## src/rtl/pipe_fetch_unit.sv

```systemverilog
// IF stage and IF/ID pipeline register for the 5-stage MIPS pipeline.
// Fetches over a one-outstanding req/ack handshake and honours one branch delay slot.
module pipe_fetch_unit #(
  parameter logic [31:0] RESET_PC = 32'h0000_0000,
  parameter logic [31:0] NOP_INST = 32'h0000_0000
) (
  input  logic        clock,
  input  logic        resetn,
  input  logic [1:0]  pcsource,
  input  logic [31:0] bpc,
  input  logic [31:0] jpc,
  input  logic [31:0] da,
  input  logic        wpcir,
  output logic        imem_req,
  output logic [31:0] imem_addr,
  input  logic        imem_ack,
  input  logic [31:0] imem_rdata,
  output logic [31:0] pc,
  output logic [31:0] dpc4,
  output logic [31:0] inst,
  output logic        ivalid
);

  typedef enum logic {
    FETCH = 1'b0,
    HOLD  = 1'b1
  } state_t;

  state_t      state_q, state_d;
  logic        run_q;
  logic [31:0] pc_q, pc_d;
  logic [31:0] dpc4_q, dpc4_d;
  logic [31:0] inst_q, inst_d;
  logic        ivalid_q, ivalid_d;
  logic [31:0] buf_q, buf_d;
  logic [31:0] redir_pc_q, redir_pc_d;
  logic        redir_v_q, redir_v_d;

  logic        req, avail, xfer;
  logic [31:0] word, pc4, npc_sel, npc;

  // run_q keeps the request low until the first edge after reset releases
  always_ff @(posedge clock or negedge resetn) begin
    if (!resetn) begin
      run_q      <= 1'b0;
      state_q    <= FETCH;
      pc_q       <= RESET_PC;
      dpc4_q     <= '0;
      inst_q     <= NOP_INST;
      ivalid_q   <= 1'b0;
      buf_q      <= '0;
      redir_pc_q <= '0;
      redir_v_q  <= 1'b0;
    end else begin
      run_q      <= 1'b1;
      state_q    <= state_d;
      pc_q       <= pc_d;
      dpc4_q     <= dpc4_d;
      inst_q     <= inst_d;
      ivalid_q   <= ivalid_d;
      buf_q      <= buf_d;
      redir_pc_q <= redir_pc_d;
      redir_v_q  <= redir_v_d;
    end
  end

  always_comb begin
    req   = run_q && (state_q == FETCH);
    avail = (req && imem_ack) || (state_q == HOLD);
    xfer  = avail && !wpcir;
    word  = (state_q == HOLD) ? buf_q : imem_rdata;
    pc4   = pc_q + 32'd4;

    unique case (pcsource)
      2'b01:   npc_sel = bpc;
      2'b10:   npc_sel = da;
      2'b11:   npc_sel = jpc;
      default: npc_sel = pc4;
    endcase
    npc = redir_v_q ? redir_pc_q : npc_sel;

    state_d    = state_q;
    pc_d       = pc_q;
    dpc4_d     = dpc4_q;
    inst_d     = inst_q;
    ivalid_d   = ivalid_q;
    buf_d      = buf_q;
    redir_pc_d = redir_pc_q;
    redir_v_d  = redir_v_q;

    if (xfer) begin
      inst_d    = word;
      dpc4_d    = pc4;
      ivalid_d  = 1'b1;
      state_d   = FETCH;
      redir_v_d = 1'b0;
      pc_d      = npc;
    end else if (req && imem_ack && wpcir) begin
      buf_d   = imem_rdata;
      state_d = HOLD;
    end else if (!avail && !wpcir) begin
      inst_d   = NOP_INST;
      ivalid_d = 1'b0;
    end

    // A branch leaving ID before its delay slot arrives must remember its target
    if (ivalid_q && !wpcir && !xfer && (pcsource != 2'b00)) begin
      redir_pc_d = npc_sel;
      redir_v_d  = 1'b1;
    end
  end

  assign imem_req  = req;
  assign imem_addr = pc_q;
  assign pc        = pc_q;
  assign dpc4      = dpc4_q;
  assign inst      = inst_q;
  assign ivalid    = ivalid_q;

endmodule

```

## config.mk

```make
export PLATFORM = asap7
export DESIGN_NAME = pipe_fetch_unit
export DESIGN_NICKNAME = d
export VERILOG_FILES = /design/src/rtl/pipe_fetch_unit.sv
export SDC_FILE = /design/constraint.sdc
export NUM_CORES = 1
export LEC_CHECK = 0
export BUFFER_PORTS_ARGS = -buffer_cell BUFx2_ASAP7_75t_R
export CORE_ASPECT_RATIO = 1.5
export CORE_MARGIN = 1
export CORE_UTILIZATION = 55
export CORNER = BC
export DETAILED_ROUTE_END_ITERATION = 7
export PLACE_DENSITY_LB_ADDON = 0.3
export SLEW_MARGIN = 5
export SYNTH_ARGS = -nofsm -noshare
export SYNTH_HDL_FRONTEND = slang
export SYNTH_SLANG_ARGS = --single-unit
```

## constraint.sdc

```tcl
# times in ps, capacitances in fF
create_clock -name clock -period 305 [get_ports clock]
set_input_delay 61 -clock clock [delete_from_list [all_inputs] [get_ports clock]]
set_output_delay 61 -clock clock [all_outputs]
set_load 10 [all_outputs]
```

======== Yosys cells after proc, flatten, opt, wreduce, memory -nomap -nowiden ========
Index checks and enable logic that the tools add are counted.
storage, ports and cells
  bits in registers ....................... 164
  output and inout port bits .............. 130
operators by class
  add/sub/neg operators ................... 1
  eq/ne operators ......................... 4
  muxes and demuxes ....................... 13
  bitwise logic cells ..................... 2
  reduce and logical (&&, ||, !) cells .... 18
operators by type and width
  cell                                                  number
  2-to-1 mux 32 bit                                     5
  one-hot mux 32 bit (3 select lines)                   1
  adder 32 x 3 -> 32 bit (second input constant)        1
  logical AND 1 bit                                     8
  nonzero test 2 bit                                    4
  2-to-1 mux 1 bit                                      7
  equality test 2 bit (second input constant)           2
  AND reduction 2 bit                                   2
  logical NOT 1 bit                                     3
  equality test 2 x 1 -> 1 bit (second input constant)  1
  != test 2 bit (second input constant)                 1
  NOT 1 bit                                             2
  logical OR 1 bit                                      1

======== Longest topological paths before layout ========
Gate-level depths: netlist (run 1).
  word-level depth ........................ 9
  depth in mapped cells ................... 8

======== Least setup slack after synthesis (run 1) ========
Ideal clock, no wire load.
  path type ............................... reg2reg
  start ................................... register pc_q[4] (netlist: imem_addr[4])
  end ..................................... register pc_q[21] (netlist: imem_addr[21])
  setup time .............................. 14.8 ps
  arrival time ............................ 227.7 ps
  required time ........................... 290.2 ps
  path slack .............................. 62.5 ps
  stages on the path, launching flop included .. 8
  cell sequence ........................... DFFASRHQNx1 OR4x2 OR4x1 BUFx6f OR4x2 XNOR2x1 OA21x2 OA211x2
on the way
  word-level cells in the longest chain between the ends .. 3
ends and longest elaborated chain
  element                              line  RTL
  start, declared                      31    logic [31:0] pc_q, pc_d;
  start signal, assigned               57    pc_q <= pc_d;
  adder 32 x 3 -> 32 bit               72    pc4 = pc_q + 32'd4;
  one-hot mux 32 bit (3 select lines)  74    unique case (pcsource)
  2-to-1 mux 32 bit                    80    npc = redir_v_q ? redir_pc_q : npc_sel;
Every way passes these cells.
A chain may end at the register's enable or synchronous reset.

======== Final worst setup path (run 1) ========
  start ................................... register pc_q[3] (netlist: imem_addr[3])
  end ..................................... register pc_q[21] (netlist: imem_addr[21])
The elaborated chain is that of the path after synthesis.

==> results.md, run 1 <==
CTS:
- Post-CTS repair changed the size of 0 cells.
- Buffers inserted to repair hold after CTS numbered 0.
- The CTS sink count is 164.
- Clock-pin slew was measured on the worst setup and hold paths at 13 ps.
- The number of buffers created by CTS is 17.
- The number of post-CTS setup repair buffers is 0.
- Counting along the longest clock path gives a buffer depth of 2.
- The number of H-tree branching levels is 4.
- CTS placed an instance of BUFx4 at the clock tree root.
- The TritonCTS clock tree is done.
- For the worst-skew pair, the clock arrives at the later sink with an insertion delay of 63 ps.

Logic synthesis:
- The fraction of registers with async set/reset is 100%.
- The netlist uses 35 different library cells.
- The largest total area in the synthesized netlist belongs to DFFASRHQNx1.
- The cell area after synthesis is 137 um^2.
- Counting instances in the post-synthesis netlist gives the leading cell types as AO21x1 (194), DFFASRHQNx1 (164), INVx1 (116).
- The top-area cell type share of the netlist area is 45.3%.
- The proportion of synthesized chip area in sequential cells is 45.3%.
- The number of storage elements in the synthesis netlist is 164.
- The total number of yosys warnings is 1.
- Synthesis handed over a netlist of 1018 instances.
- By instance count, the leading cell after synthesis is AO21x1.
- The predominant post-synthesis flop cell is DFFASRHQNx1.
- A synthesized cell averages 0.135 um^2.
- Ranked by total cell area, the synthesized netlist is headed by DFFASRHQNx1 (45%), AO21x1 (12%), BUFx2 (5.7%).

STA:
- On the final layout, the worst clock skew is 3.80 ps.
- The final count of pins violating max slew came to 0.
- At the pin with the least slew margin, the transition time is 154 ps.
- The worst max-slew margin expressed relative to the limit is 52.0%.
- The number of hold violations in the final report is 0.
- The final critical path takes up 87.4% of the cycle.
- The final-layout worst hold slack is 7.09 ps.
- The smallest clock period supported by the final layout is computed as 267 ps.
- The maximum clock frequency is 3750 MHz.
- Setup repair after global routing left no endpoint under its margin.
- Setup violations remaining at the end of the flow were counted as 0.
- The post-route setup TNS is 0 ps.

Floorplan:
- The effective utilization at floorplan is 55.7%.
- The top-level port count is 264.
- The width of the die is 14.9 um.
- The die covers 318 um^2.
- Measured along the y axis, the die boundary spans 21.3 um.
- The core area is 246 um^2.
- The floorplan has 71 rows.

GRT:
- The global route total overflow is 0.
- The largest net degree at the start of global routing is 65.
- The global-route wire length before repair is 5240 um.
- The global-route usage over all layers is 12.9%.
- The number of global-route vias before repair is 10049.

Detailed routing:
- The pre-antenna-repair detailed-routing pass consisted of 4 iterations.
- The mean routed wirelength per cell is 2.20 um.
- For this block, the routed nets add up to 3390 um of wire.
- The total DRC errors in the routed layout is 0.
- The number of DRC markers in iteration 0 is 278.
- The number of antenna-violating nets in the routed design is 0.
- The number of vias per cell after detailed routing is 7.08.
- The via total after detailed routing is 10883.

Cells and area:
- 0 antenna diodes ended up in the layout.
- Compared with the post-synthesis result, the final layout area differs by 22.6%.
- The sequential cells in the finished layout cover a total of 62.2 um^2.
- For this run, the share of the core covered by cells in the final layout is 68.3%.
- The ratio of cells with drive above 1 in the final layout is 35.3%.
- The number of nets in the layout is 1518.
- Fill cells in the final layout number 1346.
- The combined area of the multi-input logic cells is 61.7 um^2.

Worst setup path:
- The worst setup path is launched from a flop.
- The maximum cell stage delay along the critical path is 54 ps.
- In this design, the critical path's most frequently occurring cell is OR4x2.
- In this run the worst path has a maximum fanout of 8.
- For the worst setup path, the data arrival time is 314 ps.
- The critical path start-end classification is reg2reg.
- The required time of the critical path is 353 ps.
- Among all stages on the critical path, the largest delay is contributed by DFFASRHQNx1.
- The element type at the critical path end is a flop.
- Traced cell by cell, the critical path runs through OR4x2 > OR4x1 > OR4x2 > XNOR2x1 > OA21x2 > OA211x2.

Power and ir drop:
- The power share of the sequential group is 31.6%.
- In this run switching power makes up 42.8% of total power.
- Cell internal power was estimated by the tool at 0.00207 W.
- Combinational cells account for 46.4% of the total power.
- Across the VDD grid, the largest voltage drop is 5140 uV.
- The leakage power is 82.3 nW.
- Summed over all nets, the switching power comes to 0.00155 W.
- For this design the ratio of total power to cell area is 21500 nW/um^2.
- The clock network fraction of design power is 22.0%.
- Overall power consumption after layout is estimated at 0.00362 W.

Worst hold path:
- The worst hold path belongs to the class in2async.

Placement:
- Once detailed placement completed, the half-perimeter wirelength came to 2520 um.
- The final weighted congestion of routability-driven global placement is 0.575.
- The count of buffers inserted at the top-level ports is 263.

Status:
- The flow ran to the end, and the final reports show no timing, DRC or antenna violations.

Flow run:
- Max-cap violations in this run came to 0.
worst paths after layout:
path | from | endpoint | slack, ps | cells past startpoint
worst max-delay path | imem_addr[3] | imem_addr[21] | 38 | 6
worst min-delay path | resetn | buf_q[3] | 7 | 1
worst max register to register | imem_addr[3] | imem_addr[21] | 38 | 6
worst min register to register | redir_pc_q[20] | redir_pc_q[20] | 39 | 1
max in group asynchronous | resetn | imem_addr[2] | 211 | 2
min in group clock | imem_rdata[24] | buf_q[24] | 11 | 2
kinds of logic (layout without fill, tap and decap cells):
| logic type | count (synthesis) | count (layout) | synth area share (%) |
|---|---|---|---|
| flip-flops | 164 | 164 | 45.3 |
| buffers and inverters | 227 | 440 | 9.78 |
| AO/OA/AOI/OAI | 330 | 330 | 24.6 |
| XOR/XNOR | 19 | 19 | 2.25 |
| AND/OR/NAND/NOR | 277 | 277 | 18.0 |
| other | 1 | 165 | 0.0319 |
cell usage in the layout, fill, tap and decap left out, types with 2 or more instances in the layout:
cell / netlist / layout
AND2x2: 63 / 63
AND3x1: 45 / 44
AO21x1: 194 / 194
AO221x1: 3 / 3
AO222x2: 7 / 7
AO22x1: 8 / 8
AOI211x1: 4 / 4
AOI21x1: 22 / 22
AOI22x1: 6 / 6
BUFx10: 0 / 16
BUFx12: 0 / 5
BUFx2: 107 / 265
BUFx3: 0 / 25
BUFx6f: 3 / 7
BUFx8: 0 / 5
DFFASRHQNx1: 164 / 164
INVx1: 116 / 116
NAND2x1: 23 / 22
NOR2x1: 76 / 76
NOR3x1: 2 / 2
OA211x2: 29 / 29
OA21x2: 30 / 30
OA22x2: 2 / 2
OAI21x1: 18 / 18
OAI22x1: 6 / 6
OR2x2: 14 / 14
OR3x1: 35 / 35
OR4x1: 11 / 11
OR4x2: 2 / 2
OR5x1: 3 / 3
TIEHIx1: 1 / 165
XNOR2x1: 3 / 3
XNOR2x2: 15 / 15
worst max-delay path: cells and delay by family (launching register included):
family | cells | cell delay [ps]
flops | 1 | 54
simple gates | 3 | 142
xor+xnor | 1 | 13
compound gates | 2 | 39
per-stage QoR:
step | cell area [um^2] | setup WS [ps] | cells
final | 168 | 38.3 | 1537
after global routing | 168 | 32.3 | 1537
after CTS | 168 | 39.0 | 1537
after detailed placement | 163 | 43.3 | 1507
after global placement | 163 | 46.8 | 1507
after floorplan | 144 | 62.5 | 1182
layout make-up:
class                   count  share of cell area [%]
tie cells                 165                    4.29
inverters                 116                    3.02
clock buffers              30                    3.35
flip-flops and latches    164                    37.0
repair buffers            294                    13.3
multi-input cells         626                    36.7
well taps                 142                    2.46
power by group through the flow:
stage                     logic (W)  clock network (W)  registers [W]
final                       0.00168           0.000798        0.00114
after detailed placement    0.00168                  0        0.00116
after global routing        0.00173           0.000827        0.00116
after CTS                   0.00168           0.000803        0.00114
after floorplan             0.00141                  0        0.00112
after global placement      0.00167                  0        0.00115
metal layers:
layer | part of all wire (%) | wire length (um) | vias up | global-route usage (%)
M1 | - | - | 3930 | -
M2 | 31 | 1040 | 5848 | 26.8
M3 | 52 | 1770 | 948 | 28.3
M4 | 13 | 426 | 157 | 3.56
M5 | 4.4 | 150 | 0 | 4.48
M6 | 0 | 0 | 0 | 0
M7 | 0 | 0 | - | 0
registers in the layout (all words and copies together), names as in the netlist:
signal      cells
inst           32
run_q           1
ivalid          1
dpc4           32
redir_v_q       1
redir_pc_q     32
imem_addr      32
buf_q          32
state_q         1
Power figures use the tool's default switching activity.
==> run 2: changes to the inputs <==
--- a/config.mk
+++ b/config.mk
@@ -8,8 +8,9 @@
 export BUFFER_PORTS_ARGS = -buffer_cell BUFx2_ASAP7_75t_R
 export CORE_ASPECT_RATIO = 1.5
 export CORE_MARGIN = 1
-export CORE_UTILIZATION = 55
+export CORE_UTILIZATION = 56
 export CORNER = BC
+export CTS_BUF_LIST = BUFx2_ASAP7_75t_R
 export DETAILED_ROUTE_END_ITERATION = 7
 export PLACE_DENSITY_LB_ADDON = 0.3
 export SLEW_MARGIN = 5
==> results.md, run 2 (synthesis gave the netlist of run 1 again) <==
Cells and area:
- In the layout the commonest cells are BUFx2 (282), AO21x1 (194), TIEHIx1 (165).
- The area added between synthesis and finish is 19.8%.
- The final design area excluding fillers is 164 um^2.
- The ratio of cells with drive above 1 in the final layout is 35.3%.
- The number of nets in the layout is 1515.
- The fill cell instance count of the final layout is 1390.
- The number of inserted diodes is 0.
- The most frequent standard cell in the layout excluding fill and tap cells is BUFx2.
- The post-route core utilization is 68.3%.

Placement:
- In this run the cell area measured after placement is 162 um^2.
- The post-place setup slack is 41.0 ps.
- Port buffering added 263 buffers.
- The final weighted congestion of routability-driven global placement is 0.588.
- The placed wire-length estimate is 2520 um.

CTS:
- The TritonCTS clock tree is done.
- Clock-pin slew was measured on the worst setup and hold paths at 29 ps.
- After clock tree synthesis, the setup repair step added 0 buffers.
- The number of hold buffers added after CTS was 0.
- The worst-case clock buffer depth is 2.
- The latest clock arrival within the worst-skew pair is 63 ps.
- Counting every sink on the clock net gives 164.
- Gates resized during post-CTS repair numbered 0.
- The number of H-tree branching levels is 4.
- Counting the buffers created by CTS gives 17.
- Clock tree synthesis selected as its root buffer the cell BUFx2.

Detailed routing:
- After detailed routing, the total wire length is 3360 um.
- The detailed-routed wire length on M4 is 440 um.
- Summed over all nets, wire length on M3 after detailed routing comes to 1780 um.
- The detailed router put a total of 991 um of wire on M2.
- The number of DRC markers in iteration 0 is 295.
- In this run the remaining antenna-violating nets after routing total 0.
- Signal routing reaches up to M5.
- The number of vias per cell after detailed routing is 7.09.
- The total DRC errors in the routed layout is 0.
- The via total after detailed routing is 10875.
- The mean routed wirelength per cell is 2.19 um.
- Before antenna repair, the detailed router went through 4 iterations.

STA:
- Setup repair after global routing left no endpoint under its margin.
- The post-route setup TNS is 0 ps.
- Timing would allow up to 3690 MHz.
- The clock skew is 5.30 ps.
- The final count of pins violating max slew came to 0.
- The worst max-slew margin expressed relative to the limit is 32.1%.
- In the finished design, the share of the clock period the worst path needs comes to 88.9%.
- The number of hold violations in the final report is 0.
- For the finished layout, the period the worst path requires is 271 ps.
- Setup violations remaining at the end of the flow were counted as 0.
- The measured slew at the worst slew-check pin is 217 ps.
- Across all setup checks in the final design, the least slack found is 33.8 ps.

GRT:
- Entering global routing, the biggest net connects 65 pins.
- The global-route wire length before repair is 5190 um.
- The global route total overflow is 0.
- The number of global-route vias before repair is 10126.
- Across every metal layer, demand over resource in global routing totals 13.1%.

Flow run:
- The number of max-cap violations is 0.

Worst setup path:
- The critical path's most frequent cell is OR4x2.
- For the worst setup path, the data required time is 353 ps.
- The element type at the critical path end is a flop.
- The worst register-to-register path begins at imem_addr[4].
- The arrival time at the worst endpoint is 320 ps.
- The worst reg-to-reg path cell count is 6.
- The slowest stage of the critical path is the DFFASRHQNx1 cell.
- The maximum cell stage delay along the critical path is 60 ps.
- The setup slack of the most critical reg-to-reg path is 34 ps.
- The critical path start-end classification is reg2reg.
- The element type at the critical path start is a flop.
- The reg-to-reg critical path endpoint is imem_addr[21].
- The top fanout value on the critical path is 8.
- The signal on the critical path passes through OR4x2 > OR4x1 > OR4x2 > XNOR2x1 > OA21x2 > OA211x2.

Power and ir drop:
- The leakage power is 77.9 nW.
- Power spread over the standard cell area amounts to 19500 nW/um^2.
- The maximum vdd ir drop is 4890 uV.
- The total power draw is 0.00320 W.

Status:
- The flow ran to the end, and the final reports show no timing, DRC or antenna violations.

Floorplan:
- The number of placement rows is 70.
- The top-level port count is 264.
- The initial utilization of the core area, before any placement, comes to 57.0%.
- After floorplanning, the core was sized to cover 241 um^2.
- The die covers 313 um^2.
- The width of the die is 14.8 um.
- The floorplan step set the die height to 21.2 um.

Worst hold path:
- The type of the worst min-delay path is in2async.
## run 2: stage by stage
| step | hold WS (ps) | cells |
|---|---|---|
| floorplan | 36.8 | 1182 |
| global placement | 38.0 | 1502 |
| detailed placement | 38.5 | 1502 |
| CTS | 5.07 | 1534 |
| global route | 0.981 | 1534 |
| finish | 5.51 | 1534 |
## run 2: critical path: cells and delay by family, from the launching register on
family,cells,cell delay [ps]
xor gates and xnor gates,1,13
AOI/OAI and AO/OA,2,38
DFF,1,60
and+or+nand+nor,3,143
## run 2: final cells by class
type / count / area (um^2) / area share (%)
Tie cell: 165 / 7.22 / 4.39
Inverter: 116 / 5.07 / 3.09
Tap cell: 140 / 4.08 / 2.48
Clock inverter: 12 / 0.802 / 0.488
Sequential cell: 164 / 62.2 / 37.8
Timing Repair Buffer: 291 / 21.9 / 13.3
Multi-Input combinational cell: 626 / 61.7 / 37.5
Clock buffer: 20 / 1.46 / 0.887
## run 2: worst max path at each step
| stage | start | end | depth (start not counted) |
|---|---|---|---|
| 6_report | imem_addr[4] | imem_addr[21] | 6 |
| 3_5_place_dp | imem_addr[4] | imem_addr[21] | 6 |
| 3_3_place_gp | imem_addr[4] | imem_addr[21] | 6 |
| 4_1_cts | imem_addr[4] | imem_addr[21] | 6 |
| 5_1_grt | imem_addr[4] | imem_addr[21] | 6 |
| 2_1_floorplan | imem_addr[4] | imem_addr[21] | 7 |
## run 2: layer usage
layer | vias to the layer above | GRT usage (%)
M6 | 0 | 0
M4 | 162 | 4.66
M1 | 3925 | -
M7 | - | 0
M3 | 896 | 28.5
M5 | 0 | 4.18
M2 | 5892 | 26.5
## run 2: power breakdown
| group | switching, W | internal, W |
|---|---|---|
| Combinational | 0.00109 | 0.000583 |
| Sequential | 0.000162 | 0.000974 |
| Clock | 0.000284 | 0.000105 |
| Total | 0.00154 | 0.00166 |
==> run 3: changes to the inputs <==
--- a/config.mk
+++ b/config.mk
@@ -12,6 +12,7 @@
 export CORNER = BC
 export CTS_BUF_LIST = BUFx2_ASAP7_75t_R
 export DETAILED_ROUTE_END_ITERATION = 7
+export GPL_TIMING_DRIVEN = 0
 export PLACE_DENSITY_LB_ADDON = 0.3
 export SLEW_MARGIN = 5
 export SYNTH_ARGS = -nofsm -noshare
==> results.md, run 3 (synthesis gave the netlist of run 1 again) <==
Floorplan:
- The floorplan has 70 rows.
- The floorplan step set the die height to 21.2 um.
- Pin placement for this block handled 264 I/O pins.
- The floorplan step set the die width to 14.8 um.
- The core area is 241 um^2.
- The effective utilization at floorplan is 57.0%.
- The die covers 313 um^2.

Detailed routing:
- The first-pass iteration count of the detailed router is 4.
- For this block, the routed nets add up to 3610 um of wire.
- The number of DRC markers in iteration 0 is 296.
- The mean routed wirelength per cell is 2.24 um.
- After detailed routing, the wire length on M2 is 1020 um.
- The detailed router placed 11266 vias in this run.
- After detailed routing, the number of vias per cell comes to 6.97.
- For this run, design rule violations remaining after detail routing come to 0.
- The highest layer touched by signal routing is M5.
- In this run the remaining antenna-violating nets after routing total 0.
- The length of routed M3 wiring is 1930 um.
- Summed over all nets, wire length on M4 after detailed routing comes to 482 um.

Placement:
- The placed cell area is 168 um^2.
- The post-place setup slack is 42.6 ps.
- The final weighted congestion of routability-driven global placement is 0.601.
- The cell count after placement is 1585.
- The wire-length estimate of the detail-placed layout is 2860 um.
- Buffers placed on the I/O ports in this run total 261.

Cells and area:
- The fill cell instance count of the final layout is 1350.
- The post-route netlist has 38.8% of its cells at a drive strength greater than 1.
- In the layout the commonest cells are BUFx2 (387), AO21x1 (194), TIEHIx1 (165).
- Summing all flip-flop and latch instances after layout gives 62.2 um^2.
- The number of nets in the layout is 1599.
- The combined area of the multi-input logic cells is 61.6 um^2.
- Summing all non-filler instances in the final layout gives an area of 171 um^2.
- Once layout is complete, the cells apart from fillers number 1617.
- The repair_antennas step left the layout with diodes totalling 0.
- The area added between synthesis and finish is 24.2%.
- Leaving out fill and tap cells, the most frequent cell in the layout is BUFx2.

CTS:
- The CTS sink count is 164.
- The H-tree generated during clock tree synthesis spans 4 levels.
- The worst-case clock buffer depth is 2.
- Buffers added to address setup during post-CTS repair amount to 0.
- Buffers inserted during clock tree synthesis total 17.
- Clock-pin slew was measured on the worst setup and hold paths at 32 ps.
- The post-cts hold buffer count is 0.
- The latest clock arrival within the worst-skew pair is 65 ps.
- The TritonCTS clock tree is done.
- The post-cts gate resize count is 0.
- The clock tree root buffer cell is BUFx2.

GRT:
- The global-route wire length before repair is 5480 um.
- Global routing used 14.0% of the available tracks.
- The global route total overflow is 0.
- The number of global-route vias before repair came to 10488.
- Entering global routing, the biggest net connects 70 pins.

Worst setup path:
- The arrival time at the worst endpoint is 317 ps.
- In this run the critical register-to-register path is captured at imem_addr[21].
- STA classifies the critical path startpoint as a flop.
- The critical path is of the reg2reg type.
- The top fanout value on the critical path is 8.
- STA puts the critical path data required time at 355 ps.
- The worst register-to-register path has a depth of 7.
- The element type at the critical path end is a flop.
- The reg-to-reg critical path startpoint is imem_addr[4].
- The setup slack of the most critical reg-to-reg path is 38 ps.

STA:
- For the finished layout, the period the worst path requires is 267 ps.
- The final count of pins violating max slew was 0.
- The number of hold violations in the final report is 0.
- The measured slew at the worst slew-check pin is 130 ps.
- The post-route setup TNS is 0 ps.
- Setup violations remaining at the end of the flow were counted as 0.
- The worst max-slew margin expressed relative to the limit is 59.4%.
- Across all hold checks on the routed design, the worst slack comes to 7.98 ps.
- The maximum clock frequency is 3750 MHz.
- Setup repair after global routing left no endpoint under its margin.
- The clock skew is 7.22 ps.
- The worst setup slack after layout is 38.4 ps.
- Of the available clock period, the critical path in the final layout requires 87.4%.

Power and ir drop:
- The leakage power is 82.4 nW.
- The areal power density over the cells is 19300 nW/um^2.
- Across the VDD grid, the largest voltage drop is 5260 uV.

Worst hold path:
- The type of the worst min-delay path is in2reg.
- The worst hold path passes through 2 cells.
- The path with the worst hold slack has its endpoint at buf_q[29].
- The origin of the worst min-delay path is imem_rdata[29].

Flow run:
- The tool flagged a number of max-cap violations equal to 0.

Status:
- The run finished with clean final reports.
## run 3: area by class of cell
cell class                      count  area share [%]
Buffer                            111            4.90
Clock buffer                       19           0.812
Clock inverter                     12           0.487
Inverter                          116            2.98
Multi-Input combinational cell    626            36.1
Sequential cell                   164            36.5
Tap cell                          140            2.39
Tie cell                          165            4.23
Timing Repair Buffer              264            11.6
## run 3: routing by layer
metal	track usage (%)	vias up
M7	0	-
M6	0	0
M5	4.88	0
M4	4.71	179
M3	31.0	989
M2	27.6	6005
M1	-	4093
## run 3: report_power, final
group	leakage, nW	switching (W)	internal [W]
sequential	19.0	0.000149	0.000974
clock	1.36	0.000292	0.000103
combinational	62.1	0.00113	0.000642
total	82.4	0.00157	0.00172
## run 3: per-stage QoR
step | utilization [%] | total power [W]
3_3_place_gp | 69.6 | 0.00289
5_1_grt | 70.8 | 0.00337
6_report | 70.8 | 0.00329
4_1_cts | 70.8 | 0.00328
3_5_place_dp | 69.8 | 0.00291
2_1_floorplan | - | 0.00254
## run 3: how the worst max path moves through the flow
| stage | to | cells past startpoint | slack (ps) | startpoint |
|---|---|---|---|---|
| floorplan | imem_addr[21] | 7 | 63 | imem_addr[4] |
| global placement | inst[7] | 1 | 32 | resetn |
| detailed placement | dpc4[19] | 8 | 43 | imem_ack |
| CTS | imem_addr[21] | 7 | 42 | imem_addr[4] |
| global route | imem_addr[21] | 7 | 35 | imem_addr[4] |
| finish | imem_addr[21] | 7 | 38 | imem_addr[4] |
## run 3: worst max-delay path: stages (launching register included)
cell         delay [ps]
DFFASRHQNx1          61
OR4x2                45
OR4x1                32
BUFx6f               18
OR4x2                41
XNOR2x1              14
OA21x2               20
OA211x2              19
